This run uses the IHP SG13G2 PDK with a modified .lib file. The gates' delay, capacitance and power values were changed, so the results differ from those of the original IHP SG13G2. The other PDK files (.lef, .gds, wire RC) are unchanged.

<file path="config.mk">
export PLATFORM = ihp-sg13g2
export DESIGN_NAME = divider_flat
export DESIGN_NICKNAME = d
export VERILOG_FILES = /design/src/rtl/divider_if.sv /design/src/rtl/divider.sv /design/src/flat_wrapper.sv
export SDC_FILE = /design/constraint.sdc
export NUM_CORES = 1
export LEC_CHECK = 0
export ABC_AREA = 1
export BUFFER_PORTS_ARGS = -buffer_cell sg13g2_buf_1
export CAP_MARGIN = 20
export CORE_ASPECT_RATIO = 0.6
export CORE_MARGIN = 17
export CORE_UTILIZATION = 38
export DETAILED_ROUTE_END_ITERATION = 16
export GPL_ROUTABILITY_DRIVEN = 1
export LIB_FILES = /design/modified/sg13g2_stdcell_typ_1p20V_25C.lib
export PLACE_DENSITY_LB_ADDON = 0.12
export SLEW_MARGIN = 10
export SYNTH_ARGS = -nofsm -noshare
export SYNTH_HDL_FRONTEND = slang
export SYNTH_SLANG_ARGS = --single-unit
</file>
<file path="constraint.sdc">
create_clock -name clk -period 9.1 [get_ports clk]
set_clock_uncertainty 0.2 [all_clocks]
set_input_delay 1.82 -clock clk [delete_from_list [all_inputs] [get_ports clk]]
set_output_delay 1.82 -clock clk [all_outputs]
set_load 0.03 [all_outputs]
</file>
<file path="src/rtl/divider_if.sv">
// Handshake bundle for the iterative divider.
// Handshake: a request transfers on a rising clk edge where start=1 and ready=1;
// a, b and d_signed are captured on that edge only. done is a one-cycle pulse
// marking q/r/div_by_zero valid; those outputs then hold until the next result.
// dbg_state mirrors the controller state for observation only.
interface divider_if #(
    parameter int WIDTH = 32
) ();
    logic             start;
    logic             d_signed;
    logic [WIDTH-1:0] a;
    logic [WIDTH-1:0] b;
    logic             ready;
    logic             done;
    logic [WIDTH-1:0] q;
    logic [WIDTH-1:0] r;
    logic             div_by_zero;
    logic [1:0]       dbg_state;

    modport master (
        output start, d_signed, a, b,
        input  ready, done, q, r, div_by_zero, dbg_state
    );

    modport slave (
        input  start, d_signed, a, b,
        output ready, done, q, r, div_by_zero, dbg_state
    );
endinterface

</file>
<file path="src/rtl/divider.sv">
// Iterative radix-2 restoring divider, one quotient bit per clock.
// Signed or unsigned operands; quotient truncates toward zero and the
// remainder takes the sign of the dividend.
// Optional feature macro: DIVIDER_BYPASS_EN -- a zero divisor skips the
// iteration and finishes two cycles after the request.
module divider #(
    parameter int WIDTH = 32
) (
    input  logic     clk,
    input  logic     reset,
    divider_if.slave bus
);
    localparam int CW = $clog2(WIDTH);

    typedef enum logic [1:0] {
        S_IDLE = 2'd0,
        S_BUSY = 2'd1,
        S_FIX  = 2'd2,
        S_DONE = 2'd3
    } state_t;

    state_t           state_q, state_d;
    logic [CW-1:0]    cnt_q, cnt_d;
    logic             prep_q, prep_d;
    logic             sgn_q, sgn_d;
    logic [WIDTH-1:0] a_q, a_d;
    logic [WIDTH-1:0] b_q, b_d;
    logic [WIDTH-1:0] dvd_q, dvd_d;
    logic [WIDTH-1:0] bmag_q, bmag_d;
    logic [WIDTH-1:0] rem_q, rem_d;
    logic [WIDTH-1:0] q_q, q_d;
    logic [WIDTH-1:0] r_q, r_d;
    logic             dbz_q, dbz_d;

    logic             ready;
    logic             a_neg;
    logic             b_neg;
    logic             b_zero;
    logic [WIDTH:0]   rem_sh;
    logic             rem_ge;

    assign ready  = (state_q == S_IDLE) || (state_q == S_DONE);
    assign a_neg  = sgn_q & a_q[WIDTH-1];
    assign b_neg  = sgn_q & b_q[WIDTH-1];
    assign b_zero = (b_q == '0);

    // The partial remainder after the left shift needs one extra bit, since it
    // can reach 2*|b|-1 before the trial subtraction.
    assign rem_sh = {rem_q, dvd_q[WIDTH-1]};
    assign rem_ge = (rem_sh >= {1'b0, bmag_q});

    assign bus.ready       = ready;
    assign bus.done        = (state_q == S_DONE);
    assign bus.q           = q_q;
    assign bus.r           = r_q;
    assign bus.div_by_zero = dbz_q;
    assign bus.dbg_state   = state_q;

    // State register and datapath flops; reset aborts any operation in flight.
    always_ff @(posedge clk) begin
        if (!reset) begin
            state_q <= S_IDLE;
            cnt_q   <= '0;
            prep_q  <= 1'b0;
            sgn_q   <= 1'b0;
            a_q     <= '0;
            b_q     <= '0;
            dvd_q   <= '0;
            bmag_q  <= '0;
            rem_q   <= '0;
            q_q     <= '0;
            r_q     <= '0;
            dbz_q   <= 1'b0;
        end else begin
            state_q <= state_d;
            cnt_q   <= cnt_d;
            prep_q  <= prep_d;
            sgn_q   <= sgn_d;
            a_q     <= a_d;
            b_q     <= b_d;
            dvd_q   <= dvd_d;
            bmag_q  <= bmag_d;
            rem_q   <= rem_d;
            q_q     <= q_d;
            r_q     <= r_d;
            dbz_q   <= dbz_d;
        end
    end

    // Next-state and datapath: capture, magnitude prep, shift/subtract, sign fix.
    always_comb begin
        state_d = state_q;
        cnt_d   = cnt_q;
        prep_d  = prep_q;
        sgn_d   = sgn_q;
        a_d     = a_q;
        b_d     = b_q;
        dvd_d   = dvd_q;
        bmag_d  = bmag_q;
        rem_d   = rem_q;
        q_d     = q_q;
        r_d     = r_q;
        dbz_d   = dbz_q;

        case (state_q)
            S_IDLE, S_DONE: begin
                if (bus.start) begin
                    state_d = S_BUSY;
                    a_d     = bus.a;
                    b_d     = bus.b;
                    sgn_d   = bus.d_signed;
                    cnt_d   = CW'(WIDTH - 1);
                    prep_d  = 1'b1;
                end else if (state_q == S_DONE) begin
                    state_d = S_IDLE;
                end
            end

            S_BUSY: begin
                if (prep_q) begin
                    // Magnitudes are formed from the captured operands here,
                    // keeping the negation off the request path.
                    prep_d = 1'b0;
                    dvd_d  = a_neg ? (-a_q) : a_q;
                    bmag_d = b_neg ? (-b_q) : b_q;
                    rem_d  = '0;
`ifdef DIVIDER_BYPASS_EN
                    if (b_zero) begin
                        state_d = S_FIX;
                    end
`endif
                end else begin
                    rem_d = rem_ge ? WIDTH'(rem_sh - {1'b0, bmag_q}) : rem_sh[WIDTH-1:0];
                    dvd_d = {dvd_q[WIDTH-2:0], rem_ge};
                    cnt_d = cnt_q - CW'(1);
                    if (cnt_q == '0) begin
                        state_d = S_FIX;
                    end
                end
            end

            S_FIX: begin
                state_d = S_DONE;
                if (b_zero) begin
                    q_d   = '1;
                    r_d   = a_q;
                    dbz_d = 1'b1;
                end else begin
                    q_d   = (a_neg ^ b_neg) ? (-dvd_q) : dvd_q;
                    r_d   = a_neg ? (-rem_q) : rem_q;
                    dbz_d = 1'b0;
                end
            end

            default: begin
                state_d = S_IDLE;
            end
        endcase
    end
endmodule

</file>
<file path="src/flat_wrapper.sv">
// flat-port wrapper written by rule: the top's interface ports become plain ports
module divider_flat 
#(
    parameter int WIDTH = 32
)
  (clk, reset, bus_start, bus_d_signed, bus_a, bus_b, bus_ready, bus_done, bus_q, bus_r, bus_div_by_zero, bus_dbg_state);
  divider_if #(.WIDTH(WIDTH)) bus_i ();
  input  logic clk;
  input  logic reset;
  input wire logic [$bits(bus_i.start)-1:0] bus_start;
  input wire logic [$bits(bus_i.d_signed)-1:0] bus_d_signed;
  input wire logic [$bits(bus_i.a)-1:0] bus_a;
  input wire logic [$bits(bus_i.b)-1:0] bus_b;
  output wire logic [$bits(bus_i.ready)-1:0] bus_ready;
  output wire logic [$bits(bus_i.done)-1:0] bus_done;
  output wire logic [$bits(bus_i.q)-1:0] bus_q;
  output wire logic [$bits(bus_i.r)-1:0] bus_r;
  output wire logic [$bits(bus_i.div_by_zero)-1:0] bus_div_by_zero;
  output wire logic [$bits(bus_i.dbg_state)-1:0] bus_dbg_state;
  assign bus_i.start = bus_start;
  assign bus_i.d_signed = bus_d_signed;
  assign bus_i.a = bus_a;
  assign bus_i.b = bus_b;
  assign bus_ready = bus_i.ready;
  assign bus_done = bus_i.done;
  assign bus_q = bus_i.q;
  assign bus_r = bus_i.r;
  assign bus_div_by_zero = bus_i.div_by_zero;
  assign bus_dbg_state = bus_i.dbg_state;
  divider #(.WIDTH(WIDTH)) u_core (.clk(clk), .reset(reset), .bus(bus_i));
endmodule
</file>
<file path="ihp-sg13g2_excerpts/config.mk">
# Excerpt of ihp-sg13g2/config.mk
# The design's config.mk overrides what is set with ?=.
export DONT_USE_CELLS += \
sg13g2_lgcp_1 \
sg13g2_sighold \
sg13g2_slgcp_1 \
sg13g2_dfrbp_2
export IO_PLACER_V ?= Metal2
export IO_PLACER_H ?= Metal3
export CORE_MARGIN ?= 17.5
export PLACE_DENSITY ?= 0.65
export MIN_ROUTING_LAYER    ?= Metal2
export MAX_ROUTING_LAYER    ?= Metal5
</file>
<file path="ihp-sg13g2_excerpts/tech.lef">
# Excerpt of ihp-sg13g2/lef/sg13g2_tech.lef
LAYER Metal2
  TYPE ROUTING ;
  DIRECTION VERTICAL ;
  PITCH 0.48 ;
  WIDTH 0.20 ;
END Metal2
LAYER Metal3
  TYPE ROUTING ;
  DIRECTION HORIZONTAL ;
  PITCH 0.42 ;
  WIDTH 0.20 ;
END Metal3
LAYER Metal4
  TYPE ROUTING ;
  DIRECTION VERTICAL ;
  PITCH 0.48 ;
  WIDTH 0.20 ;
END Metal4
LAYER Metal5
  TYPE ROUTING ;
  DIRECTION HORIZONTAL ;
  PITCH 0.42 ;
  WIDTH 0.20 ;
END Metal5
# Excerpt of ihp-sg13g2/lef/sg13g2_stdcell.lef
SITE CoreSite
  CLASS CORE ;
  SIZE 0.48 BY 3.78 ;
END CoreSite
</file>
<file path="ihp-sg13g2_excerpts/setRC.tcl">
# Excerpt of ihp-sg13g2/setRC.tcl
# Resistance in kohm and capacitance in pF, per um of wire. Final timing uses extracted values instead.
set_layer_rc -layer Metal2 -resistance 2.53519E-03 -capacitance 1.69121E-04
set_layer_rc -layer Metal3 -resistance 1.54329E-03 -capacitance 1.82832E-04
set_layer_rc -layer Metal4 -resistance 6.31424E-04 -capacitance 1.66454E-04
set_layer_rc -layer Metal5 -resistance 6.84051E-04 -capacitance 8.57431E-05
set_wire_rc -signal -resistance 2.07259E-03 -capacitance 1.73072E-04
set_wire_rc -clock -resistance 2.48603E-03 -capacitance 1.44812E-04
</file>
<file path="ihp-sg13g2_excerpts/modified/cells.lib">
/* modified .lib (not the original values) */
/* An excerpt, not the whole library; the values are the modified ones that the flow read. Cells:
   for some kinds of gate, the type with the most total area after synthesis (run 1). It also covers
   part of the worst setup path after layout (run 1). Some of that path's arcs have their delay
   table, with only the index points near the path's slews and loads. The other tables are samples,
   cut to their first index points. Other cells, attributes and tables are omitted. */
/* /design/modified/sg13g2_stdcell_typ_1p20V_25C.lib (modified) */
library (sg13g2_stdcell_typ_1p20V_25C) {
  delay_model : table_lookup;
  capacitive_load_unit (1,pf);
  leakage_power_unit : "1pW";
  time_unit : "1ns";
  voltage_unit : "1V";
  input_threshold_pct_fall : 50;
  input_threshold_pct_rise : 50;
  nom_voltage : 1.2;
  output_threshold_pct_fall : 50;
  output_threshold_pct_rise : 50;
  slew_lower_threshold_pct_fall : 20;
  slew_lower_threshold_pct_rise : 20;
  slew_upper_threshold_pct_fall : 80;
  slew_upper_threshold_pct_rise : 80;
  power_lut_template (POWER_7x7ds1) {
    variable_1 : input_transition_time;
    variable_2 : total_output_net_capacitance;
  }
  lu_table_template (TIMING_DELAY_7x7ds1) {
    variable_1 : input_net_transition;
    variable_2 : total_output_net_capacitance;
  }
  power_lut_template (passive_POWER_7x1ds1) {
    variable_1 : input_transition_time;
  }
  cell (sg13g2_a21oi_1) {
    area : 9.072;
    cell_leakage_power : 186.598;
    pin (Y) {
      direction : "output";
      function : "!((A1*A2)+B1)";
      max_capacitance : 0.3;
    }
    pin (A1) {
      direction : "input";
      capacitance : 0.00400851;
    }
    pin (A2) {
      direction : "input";
      capacitance : 0.00405582;
    }
    pin (B1) {
      direction : "input";
      capacitance : 0.00382813;
    }
  }
  cell (sg13g2_a21oi_2) {
    area : 14.5152;
    pin (Y) {
      direction : "output";
      function : "!((A1*A2)+B1)";
      max_capacitance : 0.6;
      timing () {
        related_pin : "A1";
        timing_sense : negative_unate;
        timing_type : combinational;
        cell_rise (TIMING_DELAY_7x7ds1) {
          index_1 ("0.174, 0.3294, 0.6408");
          index_2 ("0.001, 0.0468, 0.078");
          values ( \
            "0.0914731, 0.271344, 0.376322", \
            "0.108515, 0.325703, 0.43776", \
            "0.125855, 0.412364, 0.542768" \
          );
        }
      }
    }
    pin (A1) {
      direction : "input";
      capacitance : 0.00773134;
    }
    pin (A2) {
      direction : "input";
      capacitance : 0.00808677;
    }
    pin (B1) {
      direction : "input";
      capacitance : 0.00750135;
    }
  }
  cell (sg13g2_and2_1) {
    area : 9.072;
    cell_leakage_power : 257.331;
    pin (X) {
      direction : "output";
      function : "(A*B)";
      max_capacitance : 0.3;
      timing () {
        related_pin : "A";
        timing_sense : positive_unate;
        timing_type : combinational;
        cell_rise (TIMING_DELAY_7x7ds1) {
          index_1 ("0.0186, 0.0966");
          index_2 ("0.001, 0.0234, 0.039");
          values ( \
            "0.0576788, 0.117521, 0.155543", \
            "0.0856839, 0.146373, 0.184329" \
          );
        }
      }
    }
    pin (A) {
      direction : "input";
      capacitance : 0.00348331;
    }
    pin (B) {
      direction : "input";
      capacitance : 0.00347448;
    }
  }
  cell (sg13g2_buf_1) {
    area : 7.2576;
    cell_leakage_power : 190.848;
    pin (X) {
      direction : "output";
      function : "A";
      max_capacitance : 0.3;
      timing () {
        related_pin : "A";
        timing_sense : positive_unate;
        timing_type : combinational;
        cell_fall (TIMING_DELAY_7x7ds1) {
          index_1 ("0.0186, 0.0966, 0.174, 0.3294");
          index_2 ("0.0234, 0.039, 0.0648, 0.108, 0.18");
          values ( \
            "0.096023, 0.127069, 0.17815, 0.26357, 0.4057", \
            "0.126501, 0.157606, 0.208727, 0.294158, 0.437539", \
            "0.145483, 0.176685, 0.227942, 0.313339, 0.455577", \
            "0.173184, 0.204301, 0.255616, 0.341041, 0.483475" \
          );
        }
      }
    }
    pin (A) {
      direction : "input";
      capacitance : 0.00264817;
    }
  }
  cell (sg13g2_dfrbpq_1) {
    area : 48.9888;
    cell_leakage_power : 791.3;
    pin (Q) {
      direction : "output";
      function : "IQ";
      max_capacitance : 0.3;
      timing () {
        related_pin : "CLK";
        timing_sense : non_unate;
        timing_type : rising_edge;
        cell_fall (TIMING_DELAY_7x7ds1) {
          index_1 ("0.0186, 0.0966");
          index_2 ("0.001, 0.0234, 0.039");
          values ( \
            "0.143485, 0.19448, 0.22667", \
            "0.178461, 0.229573, 0.261891" \
          );
        }
      }
    }
    pin (CLK) {
      direction : "input";
      capacitance : 0.00390525;
      internal_power () {
        rise_power (passive_POWER_7x1ds1) {
          index_1 ("0.0186, 0.0966");
          values ( \
            "0.0131457, 0.012686" \
          );
        }
      }
    }
    pin (D) {
      direction : "input";
      capacitance : 0.00200166;
    }
    pin (RESET_B) {
      direction : "input";
      capacitance : 0.00717219;
    }
    ff (IQ,IQN) {
      clear : "RESET_B'";
      clocked_on : "CLK";
      next_state : "D";
    }
  }
  cell (sg13g2_inv_1) {
    area : 5.4432;
    cell_leakage_power : 119.076;
    pin (Y) {
      direction : "output";
      function : "!(A)";
      max_capacitance : 0.3;
    }
    pin (A) {
      direction : "input";
      capacitance : 0.00335492;
    }
  }
  cell (sg13g2_inv_4) {
    area : 10.8864;
    pin (Y) {
      direction : "output";
      function : "!(A)";
      max_capacitance : 1.2;
      timing () {
        related_pin : "A";
        timing_sense : negative_unate;
        timing_type : combinational;
        cell_rise (TIMING_DELAY_7x7ds1) {
          index_1 ("0.0186, 0.0966");
          index_2 ("0.001, 0.0936, 0.156");
          values ( \
            "0.0147048, 0.0742804, 0.112478", \
            "0.0273381, 0.111605, 0.151281" \
          );
        }
      }
    }
    pin (A) {
      direction : "input";
      capacitance : 0.0131287;
    }
  }
  cell (sg13g2_nand2_1) {
    area : 7.2576;
    cell_leakage_power : 114.556;
    pin (Y) {
      direction : "output";
      function : "!(A*B)";
      max_capacitance : 0.3;
    }
    pin (A) {
      direction : "input";
      capacitance : 0.00383829;
    }
    pin (B) {
      direction : "input";
      capacitance : 0.0039609;
    }
  }
  cell (sg13g2_nand4_1) {
    area : 10.8864;
    pin (Y) {
      direction : "output";
      function : "!(A*B*C*D)";
      max_capacitance : 0.3;
      timing () {
        related_pin : "C";
        timing_sense : negative_unate;
        timing_type : combinational;
        cell_fall (TIMING_DELAY_7x7ds1) {
          index_1 ("0.0186, 0.0966");
          index_2 ("0.001, 0.0234");
          values ( \
            "0.0981952, 0.318821", \
            "0.130002, 0.356006" \
          );
        }
      }
    }
    pin (A) {
      direction : "input";
      capacitance : 0.00381847;
    }
    pin (B) {
      direction : "input";
      capacitance : 0.00400375;
    }
    pin (C) {
      direction : "input";
      capacitance : 0.00402866;
    }
    pin (D) {
      direction : "input";
      capacitance : 0.00398912;
    }
  }
  cell (sg13g2_nor2_1) {
    area : 7.2576;
    cell_leakage_power : 203.163;
    pin (Y) {
      direction : "output";
      function : "!(A+B)";
      max_capacitance : 0.3;
    }
    pin (A) {
      direction : "input";
      capacitance : 0.00453061;
    }
    pin (B) {
      direction : "input";
      capacitance : 0.0043494;
    }
  }
  cell (sg13g2_nor2_2) {
    area : 10.8864;
    pin (Y) {
      direction : "output";
      function : "!(A+B)";
      max_capacitance : 0.3;
      timing () {
        related_pin : "B";
        timing_sense : negative_unate;
        timing_type : combinational;
        cell_rise (TIMING_DELAY_7x7ds1) {
          index_1 ("0.174, 0.3294");
          index_2 ("0.001, 0.0234, 0.039");
          values ( \
            "0.0714679, 0.185855, 0.244289", \
            "0.0883113, 0.235747, 0.30669" \
          );
        }
      }
    }
    pin (A) {
      direction : "input";
      capacitance : 0.00864695;
    }
    pin (B) {
      direction : "input";
      capacitance : 0.00835044;
    }
  }
  cell (sg13g2_o21ai_1) {
    area : 9.072;
    cell_leakage_power : 187.427;
    pin (Y) {
      direction : "output";
      function : "!((A1+A2)*B1)";
      max_capacitance : 0.3;
      timing () {
        related_pin : "A1";
        timing_sense : negative_unate;
        timing_type : combinational;
        cell_rise (TIMING_DELAY_7x7ds1) {
          index_1 ("0.0186, 0.0966, 0.174");
          index_2 ("0.001, 0.0234");
          values ( \
            "0.0501311, 0.16772", \
            "0.0715112, 0.192024", \
            "0.085413, 0.212824" \
          );
        }
      }
      internal_power () {
        related_pin : "B1";
        rise_power (POWER_7x7ds1) {
          index_1 ("0.0186, 0.0966, 0.174");
          index_2 ("0.001, 0.0234, 0.039");
          values ( \
            "0.00195054, 0.00254204, 0.00253326", \
            "0.0017739, 0.00227019, 0.00231508", \
            "0.00194467, 0.00210359, 0.00226063" \
          );
        }
      }
    }
    pin (A1) {
      direction : "input";
      capacitance : 0.00421444;
    }
    pin (A2) {
      direction : "input";
      capacitance : 0.00417575;
    }
    pin (B1) {
      direction : "input";
      capacitance : 0.00401204;
    }
  }
  cell (sg13g2_or3_1) {
    area : 12.7008;
    pin (X) {
      direction : "output";
      function : "(A+B+C)";
      max_capacitance : 0.3;
      timing () {
        related_pin : "C";
        timing_sense : positive_unate;
        timing_type : combinational;
        cell_fall (TIMING_DELAY_7x7ds1) {
          index_1 ("0.174, 0.3294, 0.6408");
          index_2 ("0.001, 0.0234, 0.039");
          values ( \
            "0.151216, 0.22176, 0.25725", \
            "0.183435, 0.255998, 0.291553", \
            "0.22802, 0.306456, 0.342549" \
          );
        }
      }
    }
    pin (A) {
      direction : "input";
      capacitance : 0.00306119;
    }
    pin (B) {
      direction : "input";
      capacitance : 0.0029826;
    }
    pin (C) {
      direction : "input";
      capacitance : 0.00283563;
    }
  }
  cell (sg13g2_or4_1) {
    area : 14.5152;
    cell_leakage_power : 245.736;
    pin (X) {
      direction : "output";
      function : "(A+B+C+D)";
      max_capacitance : 0.3;
    }
    pin (A) {
      direction : "input";
      capacitance : 0.00305366;
    }
    pin (B) {
      direction : "input";
      capacitance : 0.00294664;
    }
    pin (C) {
      direction : "input";
      capacitance : 0.00290798;
    }
    pin (D) {
      direction : "input";
      capacitance : 0.0028111;
    }
  }
  cell (sg13g2_tiehi) {
    area : 7.2576;
    cell_leakage_power : 90.5831;
    pin (L_HI) {
      direction : "output";
      function : "1";
    }
  }
  cell (sg13g2_xnor2_1) {
    area : 14.5152;
    cell_leakage_power : 372.005;
    pin (Y) {
      direction : "output";
      function : "!(A^B)";
      max_capacitance : 0.3;
      timing () {
        related_pin : "A";
        timing_sense : non_unate;
        timing_type : combinational;
        cell_rise (TIMING_DELAY_7x7ds1) {
          index_1 ("0.0186, 0.0966, 0.174");
          index_2 ("0.001, 0.0234");
          values ( \
            "0.0495005, 0.169638", \
            "0.0745634, 0.198911", \
            "0.090133, 0.224194" \
          );
        }
      }
      internal_power () {
        related_pin : "B";
        rise_power (POWER_7x7ds1) {
          index_1 ("0.0186, 0.0966");
          index_2 ("0.001, 0.0234, 0.039");
          values ( \
            "0.00787511, 0.00784238, 0.00766372", \
            "0.0075413, 0.00769737, 0.00765944" \
          );
        }
      }
    }
    pin (A) {
      direction : "input";
      capacitance : 0.0075332;
    }
    pin (B) {
      direction : "input";
      capacitance : 0.00681834;
    }
  }
}
</file>
(results with the modified .lib)
# Yosys cells after proc, flatten, opt, wreduce, memory -nomap -nowiden
# Cells that the tools add are included.
[op_classes] order_cmp=1 add_sub_neg=6 n_reduce_logical=11 mux=20 eq_ne=7 n_bitwise=3
[op_table] op="$mux W32" n=9
[op_table] op="$neg A32 Y32" n=4
[op_table] op="$ge A33 B32 Y1" n=1
[op_table] op="$logic_not A32 Y1" n=1
[op_table] op="$sub A32 B32 Y32" n=1
[op_table] op="$mux W5" n=2
[op_table] op="$pmux W5 S2" n=1
[op_table] op="$mux W2" n=4
[op_table] op="$pmux W2 S3" n=1
[op_table] op="$reduce_and A2 Y1" n=3
[op_table] op="$reduce_and A3 Y1" n=2
[op_table] op="$logic_not A5 Y1" n=1
[op_table] op="$sub A5 B1 Y5 const B" n=1
[op_table] op="$eq A2 B2 Y1 const B" n=2
[op_table] op="$ne A2 B2 Y1 const B" n=2
[op_table] op="$ne A3 B3 Y1 const B" n=1
[op_table] op="$and A1 B1 Y1" n=2
[op_table] op="$eq A2 B1 Y1 const B" n=1
[op_table] op="$logic_not A2 Y1" n=1
[op_table] op="$mux W1" n=2
[op_table] op="$ne A2 B1 Y1 const B" n=1
[op_table] op="$pmux W1 S2" n=1
[op_table] op="$reduce_bool A2 Y1" n=1
[op_table] op="$reduce_or A2 Y1" n=1
[op_table] op="2 further kinds" n=2
[word_totals] word_cells=60 output_inout_bits=69 reg_bits=234

# Depth between registers and ports, before layout
# Gate-level depths: netlist (run 1).
[logic_depth] word_depth=4 ltp_mapped=33 depth_no_buf=33

# Least setup slack after synthesis (run 1)
# No wires, ideal clock.
[synth_timing] path_type="register to register" from="register u_core.b_q[2]" to="register u_core.r_q[14] (netlist: u_core.bus.r[14])" n_path_buf=2 required_ns=8.776 setup_ns=0.124 synth_period_minus_slack_ns=4.046 arrival_ns=3.722 stages_incl_launch_ff=34 slack_ns=5.054 path_cell_list="dfrbpq_1 inv_4 nand4_1 nor2_2 nand3_1 inv_2 nand3_1 or3_1 inv_2 nand3_1 inv_2 nand3_1 inv_2 nand3_1 inv_2 nand3_1 inv_2 nand3_1 inv_2 nand3_1 inv_2 nand3_1 inv_2 nand3_1 inv_2 nand3_1 nor2_2 nand3_1 nand2b_1 buf_4 buf_16 o21ai_1 inv_1 a21oi_2"
[synth_lines] element="from (decl)" line_no="divider.sv:27" source="logic [WIDTH-1:0] b_q, b_d;"
[synth_lines] element="from (signal assigned)" line_no="divider.sv:67" source="b_q <= '0;"
[synth_lines] element="from (signal assigned)" line_no="divider.sv:80" source="b_q <= b_d;"
[synth_lines] element="to (signal assigned)" line_no="divider.sv:85" source="r_q <= r_d;"
[synth_lines] element="to (decl)" line_no="divider.sv:32" source="logic [WIDTH-1:0] r_q, r_d;"

# Worst setup path after layout (run 1)
[layout_timing] from="register u_core.b_q[2]" to="register u_core.q_q[13] (netlist: u_core.bus.q[13])"
[layout_via] elab_chain_cells=2
[layout_lines] element="$logic_not A32 Y1" line_no="divider.sv:45" source="assign b_zero = (b_q == '0);"
[layout_lines] element="$mux W32" line_no="divider.sv:144" source="if (b_zero) begin"
[layout_lines] element="to (signal assigned)" line_no="divider.sv:84" source="q_q <= q_d;"
[layout_lines] element="to (decl)" line_no="divider.sv:31" source="logic [WIDTH-1:0] q_q, q_d;"
# No other way between the ends.
# A chain may end at the register's enable or synchronous reset.

# The excerpt's cells in the synthesized netlist (run 1)
[synth_cells_by_type] cell="dfrbpq_1" n=234 area_um2=11463.4
[synth_cells_by_type] cell="o21ai_1" n=365 area_um2=3311.3
[synth_cells_by_type] cell="xnor2_1" n=135 area_um2=1959.6
[synth_cells_by_type] cell="nand2_1" n=257 area_um2=1865.2
[synth_cells_by_type] cell="inv_1" n=293 area_um2=1594.9
[synth_cells_by_type] cell="a21oi_1" n=144 area_um2=1306.4
[synth_cells_by_type] cell="nor2_1" n=100 area_um2=725.8
[synth_cells_by_type] cell="buf_1" n=87 area_um2=631.4
[synth_cells_by_type] cell="a21oi_2" n=33 area_um2=479.0
[synth_cells_by_type] cell="and2_1" n=40 area_um2=362.9
[synth_cells_by_type] cell="nor2_2" n=10 area_um2=108.9
[synth_cells_by_type] cell="inv_4" n=6 area_um2=65.3
[synth_cells_by_type] cell="or4_1" n=1 area_um2=14.5
[synth_cells_by_type] cell="or3_1" n=1 area_um2=12.7
[synth_cells_by_type] cell="nand4_1" n=1 area_um2=10.9
[synth_cells_by_type] cell="tiehi" n=1 area_um2=7.3
[synth_cells_by_type] cell="other types (15)" n=207 area_um2=2565.4
[synth_cells_by_type] cell="all cells" n=1915 area_um2=26484.7

# Worst setup path after layout (run 1), arc by arc
# With extracted wires. A load is pins plus wire; the timer also models wire resistance, so a delay can differ from the table's value at that load.
[layout_launch] path_type="register to register" launch_clock_arrival_ns=0.2422
[layout_path_arcs] cell="dfrbpq_1" arc="CLK -> Q" edges="rise -> fall" input_wire_delay_ns=0.0000 in_slew_ns=0.0239 fanout=2 load_cap_pF=0.0195 arc_delay_ns=0.1878
[layout_path_arcs] cell="inv_4" arc="A -> Y" edges="fall -> rise" input_wire_delay_ns=0.0002 in_slew_ns=0.0628 fanout=3 load_cap_pF=0.0182 arc_delay_ns=0.0355
[layout_path_arcs] cell="nand4_1" arc="C -> Y" edges="rise -> fall" input_wire_delay_ns=0.0000 in_slew_ns=0.0286 fanout=2 load_cap_pF=0.0160 arc_delay_ns=0.2505
[layout_path_arcs] cell="nor2_2" arc="B -> Y" edges="fall -> rise" input_wire_delay_ns=0.0003 in_slew_ns=0.2513 fanout=2 load_cap_pF=0.0094 arc_delay_ns=0.1291
[layout_path_arcs] cell="nand3_1" arc="A -> Y" edges="rise -> fall" input_wire_delay_ns=0.0001 in_slew_ns=0.1049 fanout=3 load_cap_pF=0.0194 arc_delay_ns=0.2407
[layout_path_arcs] cell="inv_2" arc="A -> Y" edges="fall -> rise" input_wire_delay_ns=0.0003 in_slew_ns=0.2296 fanout=1 load_cap_pF=0.0051 arc_delay_ns=0.0498
[layout_path_arcs] cell="nand3_1" arc="A -> Y" edges="rise -> fall" input_wire_delay_ns=0.0000 in_slew_ns=0.0434 fanout=3 load_cap_pF=0.0150 arc_delay_ns=0.1724
[layout_path_arcs] cell="or3_1" arc="C -> X" edges="fall -> fall" input_wire_delay_ns=0.0002 in_slew_ns=0.1797 fanout=3 load_cap_pF=0.0178 arc_delay_ns=0.2053
[layout_path_arcs] cell="inv_2" arc="A -> Y" edges="fall -> rise" input_wire_delay_ns=0.0001 in_slew_ns=0.0756 fanout=1 load_cap_pF=0.0046 arc_delay_ns=0.0318
[layout_path_arcs] cell="nand3_1" arc="A -> Y" edges="rise -> fall" input_wire_delay_ns=0.0000 in_slew_ns=0.0241 fanout=3 load_cap_pF=0.0168 arc_delay_ns=0.1767
[layout_path_arcs] cell="inv_2" arc="A -> Y" edges="fall -> rise" input_wire_delay_ns=0.0001 in_slew_ns=0.1975 fanout=1 load_cap_pF=0.0043 arc_delay_ns=0.0454
[layout_path_arcs] cell="nand3_1" arc="A -> Y" edges="rise -> fall" input_wire_delay_ns=0.0000 in_slew_ns=0.0387 fanout=3 load_cap_pF=0.0184 arc_delay_ns=0.1968
[layout_path_arcs] cell="[... 12 more ...]"
[layout_path_arcs] cell="inv_2" arc="A -> Y" edges="fall -> rise" input_wire_delay_ns=0.0002 in_slew_ns=0.2072 fanout=1 load_cap_pF=0.0045 arc_delay_ns=0.0467
[layout_path_arcs] cell="nand3_1" arc="A -> Y" edges="rise -> fall" input_wire_delay_ns=0.0000 in_slew_ns=0.0401 fanout=2 load_cap_pF=0.0187 arc_delay_ns=0.1995
[layout_path_arcs] cell="nor2_2" arc="B -> Y" edges="fall -> rise" input_wire_delay_ns=0.0003 in_slew_ns=0.2155 fanout=2 load_cap_pF=0.0091 arc_delay_ns=0.1205
[layout_path_arcs] cell="nand3_1" arc="A -> Y" edges="rise -> fall" input_wire_delay_ns=0.0001 in_slew_ns=0.0972 fanout=4 load_cap_pF=0.0335 arc_delay_ns=0.3438
[layout_path_arcs] cell="nand2_2" arc="A -> Y" edges="fall -> rise" input_wire_delay_ns=0.0007 in_slew_ns=0.3598 fanout=5 load_cap_pF=0.0345 arc_delay_ns=0.2217
[layout_path_arcs] cell="inv_4" arc="A -> Y" edges="rise -> fall" input_wire_delay_ns=0.0002 in_slew_ns=0.1900 fanout=7 load_cap_pF=0.0352 arc_delay_ns=0.0735
[layout_path_arcs] cell="buf_1" arc="A -> X" edges="fall -> fall" input_wire_delay_ns=0.0001 in_slew_ns=0.0542 fanout=8 load_cap_pF=0.0522 arc_delay_ns=0.1659
[layout_path_arcs] cell="buf_1" arc="A -> X" edges="fall -> fall" input_wire_delay_ns=0.0019 in_slew_ns=0.1478 fanout=7 load_cap_pF=0.0415 arc_delay_ns=0.1746
[layout_path_arcs] cell="buf_1" arc="A -> X" edges="fall -> fall" input_wire_delay_ns=0.0009 in_slew_ns=0.1192 fanout=7 load_cap_pF=0.0366 arc_delay_ns=0.1580
[layout_path_arcs] cell="buf_1" arc="A -> X" edges="fall -> fall" input_wire_delay_ns=0.0006 in_slew_ns=0.1059 fanout=8 load_cap_pF=0.0645 arc_delay_ns=0.2095
[layout_path_arcs] cell="buf_1" arc="A -> X" edges="fall -> fall" input_wire_delay_ns=0.0018 in_slew_ns=0.1809 fanout=8 load_cap_pF=0.0750 arc_delay_ns=0.2483
[layout_path_arcs] cell="a21oi_2" arc="A1 -> Y" edges="fall -> rise" input_wire_delay_ns=0.0006 in_slew_ns=0.2096 fanout=1 load_cap_pF=0.0045 arc_delay_ns=0.1099
[layout_capture] arrival_ns=5.5335 required_ns=9.0232 slack_ns=3.4897

(results with the modified .lib)
==> impl_metrics.json, run 1 <==
{
  "slowest_stage": "nand3_1",
  "antenna_found_initial": 0,
  "taps": 0,
  "drt_iter0_markers": 483,
  "drc_errors": 0,
  "core_um2": 68180,
  "min_period_ns": 5.610,
  "cts_setup_buffers": 0,
  "slew_headroom_pct": 71.37,
  "outcome": "complete, no violations",
  "drv_slew": 0,
  "synth_top_cell_by_area": "dfrbpq_1",
  "hold_end": "u_core.b_q[1]$_SDFFE_PN0P_",
  "setup_viol": 0,
  "wl_per_cell_um": 22.79,
  "place_area_um2": 28800,
  "utilization_pct": 45.00,
  "ff2ff_setup_slack_ns": 3.49,
  "worst_ep_required_time_ns": 9.02,
  "holdCritPathClass": "register to register",
  "ant_nets": 0,
  "cts_resized": 0,
  "regToRegEndpoint": "u_core.bus.q[13]$_SDFFE_PN0P_",
  "yosysMostFrequentCell": "o21ai_1",
  "drive_gt1_share_pct": 4.642,
  "synth_seq_area_share_pct": 43.28,
  "startpoint": "u_core.b_q[2]$_SDFFE_PN0P_",
  "worst_pin_slew_ns": 0.7178,
  "area_growth_pct": 15.85,
  "hold_path_depth": 2,
  "postCtsHoldBufs": 0,
  "num_rows": 53,
  "antennaDiodeCount": 0,
  "vias": 12281,
  "dpl_worst_slack_ns": 3.421,
  "period_share_pct": 61.65,
  "io_buffers": 136,
  "rsz0062_at_grt": "false",
  "grt-ovfl-total": 0,
  "power_leakage_nw": 3852,
  "synth.avg_cell_area_um2": 13.83,
  "start_kind": "register",
  "dieHeight_um": 238.5,
  "syn-cell-area_um2": 26480,
  "final_nets": 2415,
  "post_synth_main_area_contributors": "dfrbpq_1 (43%), o21ai_1 (13%), xnor2_1 (7.4%)",
  "place_hpwl_um": 43770,
  "ys_types": 31,
  "setup_tns_ns": 0,
  "drt_pre_antenna_iters": 5,
  "ys_ff_latch": 234,
  "vias_per_cell": 5.230,
  "cts_buffers": 39,
  "ff2ff_path_depth": 35,
  "cts_sinks": 234,
  "grt_pass1_wl_um": 85160,
  "slowest_delay_ns": 0.34,
  "cp_max_fo": 8,
  "grt_max_degree": 9,
  "power.density_nw_per_um2": 161.2,
  "synth_common_cells": "o21ai_1 (365), inv_1 (293), nand2_1 (257)",
  "start_util_pct": 38.85,
  "worstPathArrival_ns": 5.53,
  "setup_ws_ns": 3.490,
  "maxClockFrequency_mhz": 178.2,
  "max_cap_violations": 0,
  "ios": 137,
  "cpMostUsedCell": "nand3_1",
  "drt-total-wl_um": 53520,
  "ir_worst_vdd_mv": 6.780,
  "globalplace.congestion": 0.4832,
  "final_area_um2": 30680,
  "grt_pass1_vias": 13087,
  "worstSetupEndpointType": "register",
  "hp-start": "u_core.b_q[1]$_SDFFE_PN0P_",
  "max-clock-path-buffers": 3,
  "ys_warn_count": 1,
  "hold_ws_ns": 0.1042,
  "rr_startpoint": "u_core.b_q[2]$_SDFFE_PN0P_",
  "dp.cells": 2306,
  "synth_top_area_share_pct": 43.28,
  "final_cells": 2348,
  "cts-root-buf": "buf_16",
  "hold_viol_final": 0,
  "p_total_mw": 4.946,
  "synthCells": 1915,
  "fanout_violations": 0,
  "dieWidth_um": 374.8,
  "clkLatencyLatePin_ns": 0.24,
  "die-area_um2": 89390,
  "cts.clk_slew.worst_paths_ns": 0.02,
  "worst-setup-path-type": "register to register",
  "tritoncts": "done",
  "grtUsageTotal_pct": 7.854,
  "cts_max_level": 3,
  "ys.flop_type": "dfrbpq_1"
}
-- area by class of cell --
class	count	area [um2]
Tie cell	234	1698
Fill cell	4348	37500
Multi-Input combinational cell	1248	11870
Clock inverter	1	18.14
Timing Repair Buffer	277	2010
Clock buffer	41	1860
Inverter	313	1762
Sequential cell	234	11460
-- flip-flops by register name (all words and copies together) (netlist names), 2 cells and up --
signal                cells
u_core.a_q               32
u_core.b_q               32
u_core.bmag_q            32
u_core.bus.dbg_state      2
u_core.bus.q             32
u_core.bus.r             32
u_core.cnt_q              5
u_core.dvd_q             32
u_core.rem_q             32
-- metal layers --
metal   GRT usage, %  wire, um
Metal2         18.12     27780
Metal3         13.71     25200
Metal4             0       536
Metal5             0         0
-- worst max-delay path, delay by kind of cell (launching register included) --
kind                   cells  cell delay [ns]
AOI/OAI and AO/OA          1             0.11
DFF                        1             0.19
buffers and inverters     17             1.55
and+or+nand+nor           17             3.45
-- power by group --
group	switching, mW	internal, mW	total (mW)
registers	0.116	1.98	2.10
clock network	0.397	0.752	1.15
logic	1.15	0.554	1.70
-- worst max-delay path by stage --
stage / to / slack (ns) / cells after the start
2_1_floorplan: u_core.bus.r[14]$_SDFFE_PN0P_ / 5.05 / 33
3_3_place_gp: u_core.bus.q[11]$_SDFFE_PN0P_ / 3.56 / 35
3_5_place_dp: u_core.bus.q[8]$_SDFFE_PN0P_ / 3.42 / 35
4_1_cts: u_core.bus.q[8]$_SDFFE_PN0P_ / 3.41 / 35
5_1_grt: u_core.bus.q[7]$_SDFFE_PN0P_ / 2.63 / 35
6_report: u_core.bus.q[13]$_SDFFE_PN0P_ / 3.49 / 35
-- cells by family after synthesis --
kind of cell	share of synthesized area [%]
DFF	43.28
buffers and inverters	11.87
and+or+nand+nor	15.62
AOI/OAI and AO/OA	21.14
other	0.02740
xor gates and xnor gates	8.056
-- placed cells by master, fill, tap and decap left out, drive strengths merged, types with 110 or more instances in the layout --
master,n
a21oi,177
o21ai,365
nor2,110
buf,318
nand2,259
inv,314
tiehi,234
xnor2,135
dfrbpq,234
No activity file was read; power rests on OpenSTA's default activity.
==> run 2: changes to the inputs <==
==> constraint.sdc (replaced) <==
create_clock -name clk -period 4.8 [get_ports clk]
set_clock_uncertainty 0.2 [all_clocks]
set_input_delay 0.96 -clock clk [delete_from_list [all_inputs] [get_ports clk]]
set_output_delay 0.96 -clock clk [all_outputs]
set_load 0.03 [all_outputs]
(results with the modified .lib)
==> impl_metrics.json, run 2 (synthesis gave the netlist of run 1 again) <==
{
  "outcome": "complete, no violations",
  "vias": 12415,
  "worst_pin_slew_ns": 0.7426,
  "maxClockFrequency_mhz": 230.1,
  "die-area_um2": 89390,
  "hold_viol_final": 0,
  "worstSetupEndpointType": "register",
  "start_util_pct": 38.85,
  "postCtsHoldBufs": 0,
  "setup_ws_ns": 0.4544,
  "num_rows": 53,
  "ff2ff_setup_slack_ns": 0.45,
  "dp.cells": 2320,
  "antennaDiodeCount": 0,
  "power_leakage_nw": 3840,
  "drt_iter0_markers": 553,
  "setup_viol": 0,
  "rr_startpoint": "u_core.b_q[0]$_SDFFE_PN0P_",
  "area_growth_pct": 17.25,
  "drive_gt1_share_pct": 5.700,
  "max_cap_violations": 0,
  "slew_headroom_pct": 70.38,
  "drt_pre_antenna_iters": 4,
  "cp_max_fo": 8,
  "tritoncts": "done",
  "core_um2": 68180,
  "cts_sinks": 234,
  "ff2ff_path_depth": 41,
  "globalplace.congestion": 0.4834,
  "grt_max_degree": 9,
  "worst_ep_required_time_ns": 4.73,
  "ios": 137,
  "power.density_nw_per_um2": 306.4,
  "cpMostUsedCell": "nand3_1",
  "place_hpwl_um": 44070,
  "min_period_ns": 4.346,
  "grtUsageTotal_pct": 7.958,
  "combPwrFrac_pct": 35.3,
  "seq_power_share_pct": 41.8,
  "p_clk_share_pct": 23.0,
  "worst-setup-path-type": "register to register",
  "crit_path_end": "u_core.bus.r[9]$_SDFFE_PN0P_",
  "antenna_found_initial": 0,
  "worstPathArrival_ns": 4.27,
  "max-clock-path-buffers": 3,
  "drt-total-wl_um": 54400,
  "final_nets": 2453,
  "cts-root-buf": "buf_16",
  "taps": 0,
  "cts.clk_slew.worst_paths_ns": 0.02,
  "period_share_pct": 90.53,
  "final_cells": 2386,
  "final_common_cell": "o21ai_1",
  "drc_errors": 0,
  "vias_per_cell": 5.203,
  "io_buffers": 136,
  "dieWidth_um": 374.8,
  "clkLatencyLatePin_ns": 0.25,
  "startpoint": "u_core.b_q[0]$_SDFFE_PN0P_",
  "dpl_worst_slack_ns": -0.1549,
  "regToRegEndpoint": "u_core.bus.r[9]$_SDFFE_PN0P_",
  "drv_slew": 0,
  "ir_worst_vdd_mv": 18.70,
  "ant_nets": 0,
  "slowest_stage": "or3_1",
  "switching_share_pct": 33.66,
  "dieHeight_um": 238.5,
  "slowest_delay_ns": 0.20,
  "fanout_violations": 0,
  "final_cell_mix": "o21ai_1 (365), buf_1 (295), inv_1 (293)",
  "start_kind": "register",
  "grt_pass1_vias": 13189,
  "grt-ovfl-total": 0,
  "intPower_mw": 6.308,
  "p_sw_mw": 3.203,
  "holdCritPathClass": "register to register",
  "grt_pass1_wl_um": 86050,
  "nFillCells": 4286,
  "wl_per_cell_um": 22.80,
  "cts_max_level": 3,
  "cts_buffers": 39
}
## run 2: routing by layer
layer   up-vias  GRT usage (%)  wire length (um)
Metal1     6962              -                 -
Metal2     5366          18.33             28370
Metal3       85          13.92             25670
Metal4        2              0               355
Metal5        -              0                 4
## run 2: layout make-up
cell class | count | area (um2) | area share (%)
multi-input cells | 1248 | 11910 | 38.36
flip-flops and latches | 234 | 11460 | 36.92
repair buffers | 315 | 2339 | 7.531
clock buffers | 41 | 1860 | 5.989
inverters | 313 | 1762 | 5.673
tie cells | 234 | 1698 | 5.469
clock inverters | 1 | 18.14 | 0.05843
## run 2: timing repair
item	4_1_cts	5_1_grt
setup buffers	1	23
gates resized for setup	0	7
endpoints found under the setup margin	61	72
pin swaps	1	9
gates cloned	0	0
## run 2: metrics by stage
step | utilization, % | hold WS [ns] | cell area, um2 | power [mW] | setup TNS, ns
CTS | 45.19 | 0.1046 | 30810 | 9.473 | 0
finish | 45.55 | 0.1010 | 31050 | 9.514 | 0
global route | 45.55 | 0.1229 | 31050 | 10.04 | -1.025
global placement | 42.41 | 0.09528 | 28920 | 7.252 | 0
detailed placement | 42.41 | 0.09772 | 28920 | 7.265 | -4.737
floorplan | - | 0.08064 | 28180 | 6.553 | 0
## run 2: power by group through the flow
stage	combinational, mW	sequential (mW)	clock [mW]
2_1_floorplan	2.56	3.99	0
3_3_place_gp	3.26	3.99	0
3_5_place_dp	3.27	4.00	0
4_1_cts	3.29	3.98	2.21
5_1_grt	3.74	4.01	2.29
6_report	3.36	3.97	2.19
## run 2: worst max-delay path: cells and delay by family, from the launching register on
family          cells  cell delay [ns]
buf+inv            22             1.50
simple gates       17             2.14
flops               1             0.18
compound gates      2             0.16
## run 2: worst min path at each step
stage	cells past startpoint	from	slack, ns	end
floorplan	2	u_core.b_q[3]$_SDFFE_PN0P_	0.08	u_core.b_q[3]$_SDFFE_PN0P_
global placement	2	u_core.b_q[3]$_SDFFE_PN0P_	0.1	u_core.b_q[3]$_SDFFE_PN0P_
finish	2	u_core.b_q[3]$_SDFFE_PN0P_	0.10	u_core.b_q[3]$_SDFFE_PN0P_
global route	2	u_core.b_q[3]$_SDFFE_PN0P_	0.12	u_core.b_q[3]$_SDFFE_PN0P_
detailed placement	2	u_core.b_q[3]$_SDFFE_PN0P_	0.1	u_core.b_q[3]$_SDFFE_PN0P_
CTS	2	u_core.b_q[3]$_SDFFE_PN0P_	0.10	u_core.b_q[3]$_SDFFE_PN0P_
